## src/rtl/fpu_unit.sv

```systemverilog
// Binary32 add/subtract unit, round-toward-zero, handshake FSM with fixed 4-clock latency.
// Define FPU_SUB_EN to enable command 4'h1 (data_a - data_b); otherwise it returns quiet NaN.
module fpu_unit (
    input  logic        clock,
    input  logic        reset,
    input  logic [3:0]  command,
    input  logic [31:0] data_a,
    input  logic [31:0] data_b,
    input  logic        input_rdy,
    output logic        input_ack,
    output logic        output_rdy,
    input  logic        output_ack,
    output logic [31:0] result
);
    typedef enum logic [2:0] {
        S_IDLE  = 3'd0,
        S_ALIGN = 3'd1,
        S_ADD   = 3'd2,
        S_NORM  = 3'd3,
        S_PACK  = 3'd4,
        S_DONE  = 3'd5
    } state_t;

    localparam logic [31:0] QNAN = 32'h7FC0_0000;

    function automatic logic [4:0] lzc24(input logic [23:0] v);
        logic [4:0] n;
        logic       found;
        n     = 5'd24;
        found = 1'b0;
        for (int i = 23; i >= 0; i--) begin
            if (!found && v[i]) begin
                n     = 5'(23 - i);
                found = 1'b1;
            end else begin
                n     = n;
                found = found;
            end
        end
        return n;
    endfunction

    state_t             state_q, state_d;
    logic [3:0]         cmd_q, cmd_d;
    logic [31:0]        a_q, a_d, b_q, b_d;
    logic               sign_q, sign_d;
    logic [7:0]         exp_q, exp_d;
    logic [23:0]        big_q, big_d, small_q, small_d;
    logic               eff_sub_q, eff_sub_d;
    logic               special_q, special_d;
    logic [31:0]        special_val_q, special_val_d;
    logic [24:0]        sum_q, sum_d;
    logic               zero_q, zero_d;
    logic signed [9:0]  nexp_q, nexp_d;
    logic [22:0]        nfrac_q, nfrac_d;
    logic               in_ack_q, in_ack_d;
    logic               out_rdy_q, out_rdy_d;
    logic [31:0]        result_q, result_d;

    logic [31:0]        b_eff_s;
    logic               cmd_ok_s;
`ifdef FPU_SUB_EN
    assign b_eff_s  = (cmd_q == 4'h1) ? {~b_q[31], b_q[30:0]} : b_q;
    assign cmd_ok_s = (cmd_q == 4'h0) || (cmd_q == 4'h1);
`else
    assign b_eff_s  = b_q;
    assign cmd_ok_s = (cmd_q == 4'h0);
`endif

    // Field classification; exponent 0 (zero or denormal) counts as zero.
    logic a_nan_s, a_inf_s, a_zero_s, b_nan_s, b_inf_s, b_zero_s;
    assign a_nan_s  = (a_q[30:23] == 8'hFF) && (a_q[22:0] != 23'd0);
    assign a_inf_s  = (a_q[30:23] == 8'hFF) && (a_q[22:0] == 23'd0);
    assign a_zero_s = (a_q[30:23] == 8'h00);
    assign b_nan_s  = (b_eff_s[30:23] == 8'hFF) && (b_eff_s[22:0] != 23'd0);
    assign b_inf_s  = (b_eff_s[30:23] == 8'hFF) && (b_eff_s[22:0] == 23'd0);
    assign b_zero_s = (b_eff_s[30:23] == 8'h00);

    logic        swap_s;
    logic        big_sign_s;
    logic [30:0] big_mag_s, small_mag_s;
    logic [7:0]  diff_s;
    logic [23:0] small_mant_s;
    logic [4:0]  lz_s;
    assign swap_s       = b_eff_s[30:0] > a_q[30:0];
    assign big_sign_s   = swap_s ? b_eff_s[31] : a_q[31];
    assign big_mag_s    = swap_s ? b_eff_s[30:0] : a_q[30:0];
    assign small_mag_s  = swap_s ? a_q[30:0] : b_eff_s[30:0];
    assign diff_s       = big_mag_s[30:23] - small_mag_s[30:23];
    assign small_mant_s = {1'b1, small_mag_s[22:0]};
    assign lz_s         = lzc24(sum_q[23:0]);

    // Next-state and datapath stage logic.
    always_comb begin
        state_d       = state_q;
        cmd_d         = cmd_q;
        a_d           = a_q;
        b_d           = b_q;
        sign_d        = sign_q;
        exp_d         = exp_q;
        big_d         = big_q;
        small_d       = small_q;
        eff_sub_d     = eff_sub_q;
        special_d     = special_q;
        special_val_d = special_val_q;
        sum_d         = sum_q;
        zero_d        = zero_q;
        nexp_d        = nexp_q;
        nfrac_d       = nfrac_q;
        in_ack_d      = in_ack_q;
        out_rdy_d     = out_rdy_q;
        result_d      = result_q;
        case (state_q)
            S_IDLE: begin
                if (input_rdy) begin
                    cmd_d    = command;
                    a_d      = data_a;
                    b_d      = data_b;
                    in_ack_d = 1'b1;
                    state_d  = S_ALIGN;
                end else begin
                    state_d  = S_IDLE;
                end
            end
            S_ALIGN: begin
                sign_d    = big_sign_s;
                exp_d     = big_mag_s[30:23];
                big_d     = {1'b1, big_mag_s[22:0]};
                small_d   = (diff_s >= 8'd26) ? 24'd0 : (small_mant_s >> diff_s);
                eff_sub_d = a_q[31] ^ b_eff_s[31];
                special_d = 1'b1;
                if (!cmd_ok_s) begin
                    special_val_d = QNAN;
                end else if (a_nan_s || b_nan_s) begin
                    special_val_d = QNAN;
                end else if (a_inf_s && b_inf_s) begin
                    special_val_d = (a_q[31] == b_eff_s[31]) ? a_q : QNAN;
                end else if (a_inf_s) begin
                    special_val_d = a_q;
                end else if (b_inf_s) begin
                    special_val_d = b_eff_s;
                end else if (a_zero_s) begin
                    special_val_d = b_eff_s;
                end else if (b_zero_s) begin
                    special_val_d = a_q;
                end else begin
                    special_d     = 1'b0;
                    special_val_d = 32'h0000_0000;
                end
                state_d = S_ADD;
            end
            S_ADD: begin
                if (eff_sub_q) begin
                    sum_d = {1'b0, big_q} - {1'b0, small_q};
                end else begin
                    sum_d = {1'b0, big_q} + {1'b0, small_q};
                end
                state_d = S_NORM;
            end
            S_NORM: begin
                if (sum_q[24]) begin
                    zero_d  = 1'b0;
                    nexp_d  = $signed({2'b00, exp_q}) + 10'sd1;
                    nfrac_d = sum_q[23:1];
                end else if (sum_q[23:0] == 24'd0) begin
                    zero_d  = 1'b1;
                    nexp_d  = 10'sd0;
                    nfrac_d = 23'd0;
                end else begin
                    zero_d  = 1'b0;
                    nexp_d  = $signed({2'b00, exp_q}) - $signed({5'd0, lz_s});
                    nfrac_d = 23'(sum_q[22:0] << lz_s);
                end
                state_d = S_PACK;
            end
            S_PACK: begin
                if (special_q) begin
                    result_d = special_val_q;
                end else if (zero_q) begin
                    result_d = 32'h0000_0000;
                end else if (nexp_q >= 10'sd255) begin
                    result_d = {sign_q, 8'hFF, 23'd0};
                end else if (nexp_q <= 10'sd0) begin
                    result_d = {sign_q, 31'd0};
                end else begin
                    result_d = {sign_q, nexp_q[7:0], nfrac_q};
                end
                out_rdy_d = 1'b1;
                state_d   = S_DONE;
            end
            S_DONE: begin
                if (output_ack) begin
                    out_rdy_d = 1'b0;
                    in_ack_d  = 1'b0;
                    state_d   = S_IDLE;
                end else begin
                    state_d   = S_DONE;
                end
            end
            default: begin
                in_ack_d  = 1'b0;
                out_rdy_d = 1'b0;
                state_d   = S_IDLE;
            end
        endcase
    end

    // State and datapath registers with synchronous active-low reset.
    always_ff @(posedge clock) begin
        if (!reset) begin
            state_q       <= S_IDLE;
            cmd_q         <= 4'h0;
            a_q           <= 32'h0000_0000;
            b_q           <= 32'h0000_0000;
            sign_q        <= 1'b0;
            exp_q         <= 8'h00;
            big_q         <= 24'd0;
            small_q       <= 24'd0;
            eff_sub_q     <= 1'b0;
            special_q     <= 1'b0;
            special_val_q <= 32'h0000_0000;
            sum_q         <= 25'd0;
            zero_q        <= 1'b0;
            nexp_q        <= 10'sd0;
            nfrac_q       <= 23'd0;
            in_ack_q      <= 1'b0;
            out_rdy_q     <= 1'b0;
            result_q      <= 32'h0000_0000;
        end else begin
            state_q       <= state_d;
            cmd_q         <= cmd_d;
            a_q           <= a_d;
            b_q           <= b_d;
            sign_q        <= sign_d;
            exp_q         <= exp_d;
            big_q         <= big_d;
            small_q       <= small_d;
            eff_sub_q     <= eff_sub_d;
            special_q     <= special_d;
            special_val_q <= special_val_d;
            sum_q         <= sum_d;
            zero_q        <= zero_d;
            nexp_q        <= nexp_d;
            nfrac_q       <= nfrac_d;
            in_ack_q      <= in_ack_d;
            out_rdy_q     <= out_rdy_d;
            result_q      <= result_d;
        end
    end

    assign input_ack  = in_ack_q;
    assign output_rdy = out_rdy_q;
    assign result     = result_q;

endmodule

```

## config.mk

```make
export PLATFORM = asap7
export DESIGN_NAME = fpu_unit
export DESIGN_NICKNAME = d
export VERILOG_FILES = /design/src/rtl/fpu_unit.sv
export SDC_FILE = /design/constraint.sdc
export NUM_CORES = 1
export LEC_CHECK = 0
export BUFFER_PORTS_ARGS = -buffer_cell BUFx3_ASAP7_75t_R
export CAP_MARGIN = 0
export CORE_MARGIN = 1
export CORE_UTILIZATION = 55
export CORNER = BC
export DETAILED_ROUTE_END_ITERATION = 10
export PLACE_DENSITY = 0.78
export SETUP_SLACK_MARGIN = 40.0
export SYNTH_ARGS = -nofsm -noshare
export SYNTH_HDL_FRONTEND = slang
export SYNTH_SLANG_ARGS = --single-unit
```

## constraint.sdc

```tcl
# times in ps, capacitances in fF
create_clock -name clock -period 630 [get_ports clock]
set_input_delay 94.5 -clock clock [delete_from_list [all_inputs] [get_ports clock]]
set_output_delay 94.5 -clock clock [all_outputs]
set_load 10 [all_outputs]
```

[Yosys cells after proc, flatten, opt, wreduce, memory -nomap -nowiden]
Cells that the tools add are included.
Storage, ports and cells
  input bits: 72
  output and inout bits: 34
  flip-flop bits (word level): 255
Cells by class
  bitwise gates (word level): 3
  reductions and logical operators: 66
  add/sub/neg operators: 5
  multiplexer cells: 84
  shift operators: 2
  equal/unequal tests: 10
  order comparisons: 4
Operators with widths (number)
  2-to-1 mux 32 bit: 10
  2-to-1 mux 31 bit: 4
  2-to-1 mux 5 bit: 24
  logical NOT 23 bit: 2
  2-to-1 mux 23 bit: 2
  nonzero test 23 bit: 2
  2-to-1 mux 1 bit: 36
  greater-than comparator 31 bit: 1
  logical AND 1 bit: 28
  adder 24 x 24 -> 25 bit: 1
  2-to-1 mux 25 bit: 1
  subtractor 24 x 24 -> 25 bit: 1
  logical NOT 24 bit: 1
  2-to-1 mux 24 bit: 1
  right shift 24 x 8 -> 24 bit: 1
  logical NOT 1 bit: 23
  << shifter 23 x 5 -> 23 bit: 1
  2-to-1 mux 10 bit: 2
  case mux 3 bit (6 select lines): 1
  == test 8 bit, second input constant: 2
  logical NOT 8 bit: 2
  greater-or-equal comparator 10 x 9 -> 1 bit, second input constant: 1
  <= comparator 10 x 1 -> 1 bit, second input constant: 1
  adder 8 x 1 -> 9 bit, second input constant: 1
  other kinds (18): 25

[Depth between registers and ports, before layout]
Gate-level depths: netlist (run 1).
  depth in word-level cells: 73
  mapped depth: 28
  gate-level depth less buffers: 27

[Worst setup path after synthesis (run 1)]
OpenSTA, ideal clock, no wires.
  kind: register to register
  start point: reg eff_sub_q
  end point: reg sum_q[24]
  cell stages (with the launch flop): 29
  data arrival time: 621.3 ps
  setup slack: -6.5 ps
  cell sequence: DFFHQNx1 > INVx1 > BUFx2 > BUFx2 > AO21x1 > XNOR2x2 > FAx1 > NOR2x1 > AO31x2 > MAJx2 > MAJx2 > OA211x2 > OA211x2 > OR2x2 > INVx1 > FAx1 > MAJx2 > OA221x2 > OA31x2 > MAJx2 > MAJx2 > MAJx2 > MAJx2 > MAJx2 > AOI21x1 > MAJx2 > FAx1 > XNOR2x2 > OA211x2
RTL lines
  start, declared: RTL line 49  | logic eff_sub_q, eff_sub_d;
  start signal, assigned: RTL line 238  | eff_sub_q <= eff_sub_d;
  end signal, assigned: RTL line 241  | sum_q <= sum_d;
  end, declared: RTL line 52  | logic [24:0] sum_q, sum_d;

[Worst setup path after layout (run 1)]
  start point: reg small_q[0]
  end point: reg sum_q[23]
On the way
  cells in the longest elaborated chain, start to end: 2
  elaborated cells on any way between the ends: 3
  classes of those cells: add/sub (2); mux (1)
RTL lines
  start, declared: RTL line 48  | logic [23:0] big_q, big_d, small_q, small_d;
  start signal, assigned: RTL line 237  | small_q <= small_d;
  adder 24 x 24 -> 25 bit or subtractor 24 x 24 -> 25 bit (tied branches): RTL line 156, 154
  2-to-1 mux 25 bit (*): RTL line 153  | if (eff_sub_q) begin
Mark *: on every way between the ends. The rest lies on a longest branch, timed or not.
A chain may end at the register's enable or synchronous reset.

==> impl_metrics.env, run 1 <==
export IMPL_end_kind="flip-flop"
export IMPL_slew_headroom=0.132
export IMPL_ctsHoldBuffers=0
export IMPL_endpoint="sum_q[23]"
export IMPL_track_usage=0.133
export IMPL_synth_top_cell_by_area="DFFHQNx1"
export IMPL_drive_gt1_frac=0.376
export IMPL_fmax_mhz=1710
export IMPL_nFillCells=2405
export IMPL_maxCapViolCount=0
export IMPL_drt_iter0_drc=755
export IMPL_rsz0062_at_grt="yes"
export IMPL_required_ps=688
export IMPL_core_region_area_um2=471
export IMPL_worst_slew_pin_slew_ps=278
export IMPL_antenna_left=0
export IMPL_initial_core_util=0.558
export IMPL_seq_area_frac_synth=0.283
export IMPL_firstDrtPassIters=4
export IMPL_finClkSkew_ps=8.85
export IMPL_regToRegEndpoint="sum_q[23]"
export IMPL_worstHoldPathType="in2reg"
export IMPL_p_leak_nw=177
export IMPL_arrival_ps=643
export IMPL_postPlaceCellArea_um2=264
export IMPL_cts_tree="done"
export IMPL_instances_no_fill=2266
export IMPL_r2r_start="small_q[0]"
export IMPL_routed_wl_um=6560
export IMPL_yosys_top_cells_area="DFFHQNx1 (28%), OA211x2 (11%), AO21x1 (7.1%)"
export IMPL_min_period_over_period=0.929
export IMPL_netlist_instances=2135
export IMPL_postLayoutCoreUtil=0.576
export IMPL_gp_congestion=0.645
export IMPL_clock_sinks=255
export IMPL_whs_ps=42.1
export IMPL_clockRootBuffer="BUFx8"
export IMPL_crit_start="small_q[0]"
export IMPL_routed_via_count=20442
export IMPL_async_reset_ff_frac=0
export IMPL_synth_nets=2216
export IMPL_maxSlewViolCount=0
export IMPL_startpoint_type="flip-flop"
export IMPL_dpl_hpwl_um=4750
export IMPL_finalNetCount=2178
export IMPL_fin_area_um2=271
export IMPL_post_route_min_period_ps=585
export IMPL_yosys_top_cells_count="DFFHQNx1 (255), OA211x2 (241), AO21x1 (213), INVx1 (208), BUFx2 (169)"
export IMPL_grt_max_degree=123
export IMPL_cts_clk_slew_worst_paths_ps=20
export IMPL_reg2reg_slack_ps=45
export IMPL_crit_fanout=3
export IMPL_yosys_cell_count_top_type="DFFHQNx1"
export IMPL_clockBufferDepth=3
export IMPL_outcome="completed"
export IMPL_reg2regPathDepth=27
export IMPL_finalSetupViolCount=0
export IMPL_netlist_area_um2=263
export IMPL_wl_per_cell_um=2.89
export IMPL_num_antenna_cells=0
export IMPL_cts_buffers=15
export IMPL_syn_to_final_growth_pct=3.25
export IMPL_pwr_density_cell_nw_per_um2=17300
export IMPL_pin_count=106
export IMPL_synth_cell_types=49
export IMPL_drc_errors=0
export IMPL_viasPerCell=9.02
export IMPL_die_h_um=23.9
export IMPL_yosysWarnings=1
export IMPL_fp_dieW_um=23.9
export IMPL_die_area_um2=569
export IMPL_ys_ff_latch=255
export IMPL_rows=80
export IMPL_grt_ovfl_total=0
export IMPL_synth_flop_cell="DFFHQNx1"
export IMPL_setup_worst_path_class="reg2reg"
export IMPL_synth_area_per_cell_um2=0.123
export IMPL_first_global_vias=18008
export IMPL_io_buffers=105
export IMPL_synth_top_cell_area_share=0.283
export IMPL_peakVddDrop_v=0.00961
export IMPL_htreeDepth=1
export IMPL_hold_violations=0
export IMPL_grt_pass1_wl_um=9740
export IMPL_tns_ps=0
export IMPL_clk_latency_ps=70
export IMPL_placed_cells=2231
placed cells by master, fill, tap and decap left out, types with 34 or more instances in the layout:
cell type / n
XNOR2x2: 68
INVx1: 204
NOR2x1: 36
BUFx3: 129
AND2x2: 102
OA211x2: 241
OA21x2: 84
DFFHQNx1: 255
AOI211x1: 34
AND4x1: 39
AOI21x1: 47
NAND2x1: 140
OAI22x1: 48
AO21x1: 213
AND3x1: 74
AO221x1: 41
OA22x2: 35
OR3x1: 70
kinds of logic (layout without fill, tap and decap cells):
| group | count (synthesis) | after routing | share of synthesized area |
|---|---|---|---|
| simple gates | 535 | 535 | 0.185 |
| compound gates | 827 | 827 | 0.369 |
| xor+xnor | 92 | 92 | 0.0564 |
| flops | 255 | 255 | 0.283 |
| buf+inv | 394 | 365 | 0.0882 |
| fa+ha+maj | 32 | 32 | 0.0185 |
layer usage:
metal	part of all wire	track usage	wire length, µm
M7	0.0011	0.00149	7
M6	0.00015	0	1
M5	0.034	0.0276	222
M4	0.12	0.0303	780
M3	0.51	0.284	3350
M2	0.33	0.301	2200
final cells by class:
cell class	instances	area, µm²	share of cell area
timing repair buffer	130	11.4	0.0421
clock inverter	6	1.09	0.00403
clock buffer	20	5.15	0.0190
multi-input combinational	1486	165	0.610
sequential	255	74.4	0.274
inverter	209	9.24	0.0341
tap	160	4.67	0.0172
worst min-delay path by stage:
stage	from	endpoint	slack, ps	cells after the start
floorplan	special_val_q[22]	special_val_q[22]	41	1
global placement	sign_q	sign_q	43	1
detailed placement	sign_q	sign_q	43	1
CTS	data_a[13]	a_q[13]	43	2
global route	data_a[13]	a_q[13]	43	2
finish	data_b[22]	b_eff_s[22]	42	2
report_power, final:
part	internal (mW)	leakage (nW)	switching, mW	total [mW]
Clock	0.236	5.65	0.233	0.469
Sequential	0.729	41.6	0.132	0.862
Combinational	1.78	129	1.60	3.38
Total	2.74	177	1.97	4.71
state kept, by name, indices dropped and copies added, names as in the netlist, 4 cells and up:
name	flops
a_q	32
sum_q	25
special_val_q	32
b_eff_s	32
cmd_q	4
exp_q	8
nfrac_q	23
big_q	24
nexp_q	10
small_q	24
result	32
critical path, stage by stage (launching register included):
cell	delay, ps
DFFHQNx1	42
INVx2	11
AND2x4	15
XNOR2x2	22
FAx1	17
FAx1	34
NOR2x1	14
AO31x2	18
MAJx2	22
MAJx2	23
OA211x2	24
OA211x2	22
OR2x2	17
INVx2	7
FAx1	18
MAJx2	26
OA221x2	24
OA31x2	19
MAJx2	21
MAJx2	21
MAJx2	21
MAJx2	23
MAJx2	22
AOI21x1	10
MAJx2	22
FAx1	29
INVx1	8
OA211x2	19
repair_timing:
action / 4_1_cts / 5_1_grt
setup endpoints to repair: 2 / 2
pin swaps: 8 / 15
setup buffers: 4 / 5
gates resized for setup: 1 / 1
per-stage QoR:
step / worst slack, ps / power, mW
after floorplan: 27.0 / 3.92
after global placement: 31.0 / 4.13
after detailed placement: 21.3 / 4.16
final: 44.9 / 4.71
after global routing: 29.4 / 4.84
after CTS: 42.2 / 4.64
No activity file was read; power rests on OpenSTA's default activity.
==> run 2, diff against run 1 <==
- BUFFER_PORTS_ARGS: -buffer_cell BUFx3_ASAP7_75t_R -> unset
- DONT_BUFFER_PORTS: unset -> 1
- GPL_ROUTABILITY_DRIVEN: unset -> 0
- PLACE_DENSITY: 0.78 -> 0.76
==> run 2 against run 1 <==
The flow now finishes with violations (max-slew violations). Largest power group unchanged. Non-clock buffer count is 102 lower. Flip-flop and latch count stayed put. Die area stayed put. Sequential power hardly changed. Clock power is 3% higher. Register-to-register slack better by 2 ps. Via count is 1.6% lower. Combinational power hardly changed.
==> impl_metrics.env, run 2 (synthesis results as in run 1) <==
export IMPL_num_antenna_cells=0
export IMPL_clk_latency_ps=68
export IMPL_multi_input_area_um2=165
export IMPL_outcome="finished, violations left"
export IMPL_io_buffers=0
export IMPL_grt_max_degree=214
export IMPL_maxSlewViolCount=22
export IMPL_pin_count=106
export IMPL_violations="max-slew violations"
export IMPL_antenna_left=0
export IMPL_fp_dieW_um=23.9
export IMPL_p_int_mw=2.74
export IMPL_cts_buffers=15
export IMPL_die_h_um=23.9
export IMPL_clockRootBuffer="BUFx8"
export IMPL_min_period_over_period=0.925
export IMPL_reg2reg_slack_ps=47
export IMPL_setup_worst_path_class="reg2reg"
export IMPL_hold_violations=0
export IMPL_wl_per_cell_um=2.98
export IMPL_routed_via_count=20125
export IMPL_routed_wl_um=6450
export IMPL_switchingPower_mw=1.97
export IMPL_grt_pass1_wl_um=9500
export IMPL_layout_common_cells="DFFHQNx1 (255), OA211x2 (241), AO21x1 (213)"
export IMPL_nFillCells=2382
export IMPL_wl_m4_um=783
export IMPL_crit_fanout=4
export IMPL_drt_iter0_drc=810
export IMPL_dpl_hpwl_um=4660
export IMPL_initial_core_util=0.558
export IMPL_clockBufferDepth=3
export IMPL_clock_sinks=255
export IMPL_viasPerCell=9.30
export IMPL_wl_m2_um=2250
export IMPL_maxCapViolCount=0
export IMPL_firstDrtPassIters=4
export IMPL_p_leak_nw=169
export IMPL_swShare=0.417
export IMPL_first_global_vias=17327
export IMPL_rsz0062_at_grt="yes"
export IMPL_cts_tree="done"
export IMPL_tns_ps=0
export IMPL_ctsHoldBuffers=0
export IMPL_worst_slew_pin_slew_ps=329
export IMPL_post_route_min_period_ps=583
export IMPL_seq_power_share=0.183
export IMPL_drive_gt1_frac=0.343
export IMPL_syn_to_final_growth_pct=0.183
export IMPL_finClkSkew_ps=7.17
export IMPL_m3_wirelength_um=3150
export IMPL_power_total_mw=4.71
export IMPL_rows=80
export IMPL_clockPowerShare=0.103
export IMPL_finalSetupViolCount=0
export IMPL_htreeDepth=1
export IMPL_grt_ovfl_total=0
export IMPL_peakVddDrop_v=0.0104
export IMPL_end_kind="flip-flop"
export IMPL_drc_errors=0
export IMPL_arrival_ps=640
export IMPL_required_ps=687
export IMPL_cts_clk_slew_worst_paths_ps=16
export IMPL_final_common_cell="DFFHQNx1"
export IMPL_startpoint_type="flip-flop"
export IMPL_slew_headroom=-0.0292
export IMPL_pwr_density_cell_nw_per_um2=17900
export IMPL_pwr_share_comb=0.714
export IMPL_fmax_mhz=1720
export IMPL_die_area_um2=569
export IMPL_track_usage=0.130
export IMPL_worstHoldPathType="in2reg"
export IMPL_register_area_um2=74.4
export IMPL_finalNetCount=2076
export IMPL_core_region_area_um2=471
-- run 2: worst paths after layout --
kind	from	endpoint	cells after the start
setup reg to reg	small_q[0]	sum_q[23]	27
setup / recovery	small_q[0]	sum_q[23]	27
hold / removal	reset	small_q[22]	1
hold reg to reg	sign_q	sign_q	1
-- run 2: cell type report --
class | instances | share of cell area
Clock buffer | 20 | 0.0200
Multi-Input combinational cell | 1486 | 0.628
Sequential cell | 255 | 0.282
Clock inverter | 6 | 0.00614
Inverter | 209 | 0.0350
Timing Repair Buffer | 28 | 0.0106
Tap cell | 160 | 0.0177
-- run 2: per-layer routing --
layer / part of all wire / vias up / track usage
M1: - / 7414 / -
M2: 0.35 / 10992 / 0.298
M3: 0.49 / 1524 / 0.265
M4: 0.12 / 189 / 0.0403
M5: 0.040 / 6 / 0.0295
M6: 0.0014 / 0 / 0.00142
M7: 0 / - / 0
-- run 2: metrics by stage --
| stage | hold slack, ps | area (µm²) | cells | setup WS, ps | utilization |
|---|---|---|---|---|---|
| after floorplan | 40.5 | 263 | 2135 | 27.0 | - |
| after global placement | 42.5 | 255 | 2127 | 30.1 | 0.542 |
| after detailed placement | 43.8 | 255 | 2128 | 25.1 | 0.542 |
| after CTS | 34.5 | 262 | 2155 | 41.0 | 0.557 |
| after global routing | 31.4 | 263 | 2164 | 26.5 | 0.559 |
| final | 30.8 | 263 | 2164 | 47.2 | 0.559 |
-- run 2: worst max-delay path, stage by stage (launching register included) --
cell and delay [ps]:
DFFHQNx1 41, INVx2 8, AND2x2 15, XNOR2x2 22, FAx1 17, FAx1 33
NOR2x1 14, AO31x2 17, MAJx2 22, MAJx2 22, OA211x2 27, OA211x2 23
OR2x2 17, INVx2 7, FAx1 19, MAJx2 28, OA221x2 24, OA31x2 19
MAJx2 21, MAJx2 21, MAJx2 21, MAJx2 22, MAJx2 23, AOI21x1 10
MAJx2 20, FAx1 29, INVx1 9, OA211x2 19
-- run 2: timing repair --
action,in CTS,in global routing
setup buffers,1,8
pin swaps,3,8
gates resized for setup,1,0
hold endpoints to repair,0,0
endpoints found under the setup margin,2,2
-- run 2: power groups by stage --
stage | clock, mW | sequential, mW | combinational, mW
floorplan | 0 | 0.823 | 3.09
global placement | 0 | 0.878 | 3.23
detailed placement | 0 | 0.879 | 3.26
CTS | 0.483 | 0.859 | 3.27
global route | 0.498 | 0.865 | 3.48
finish | 0.484 | 0.863 | 3.36
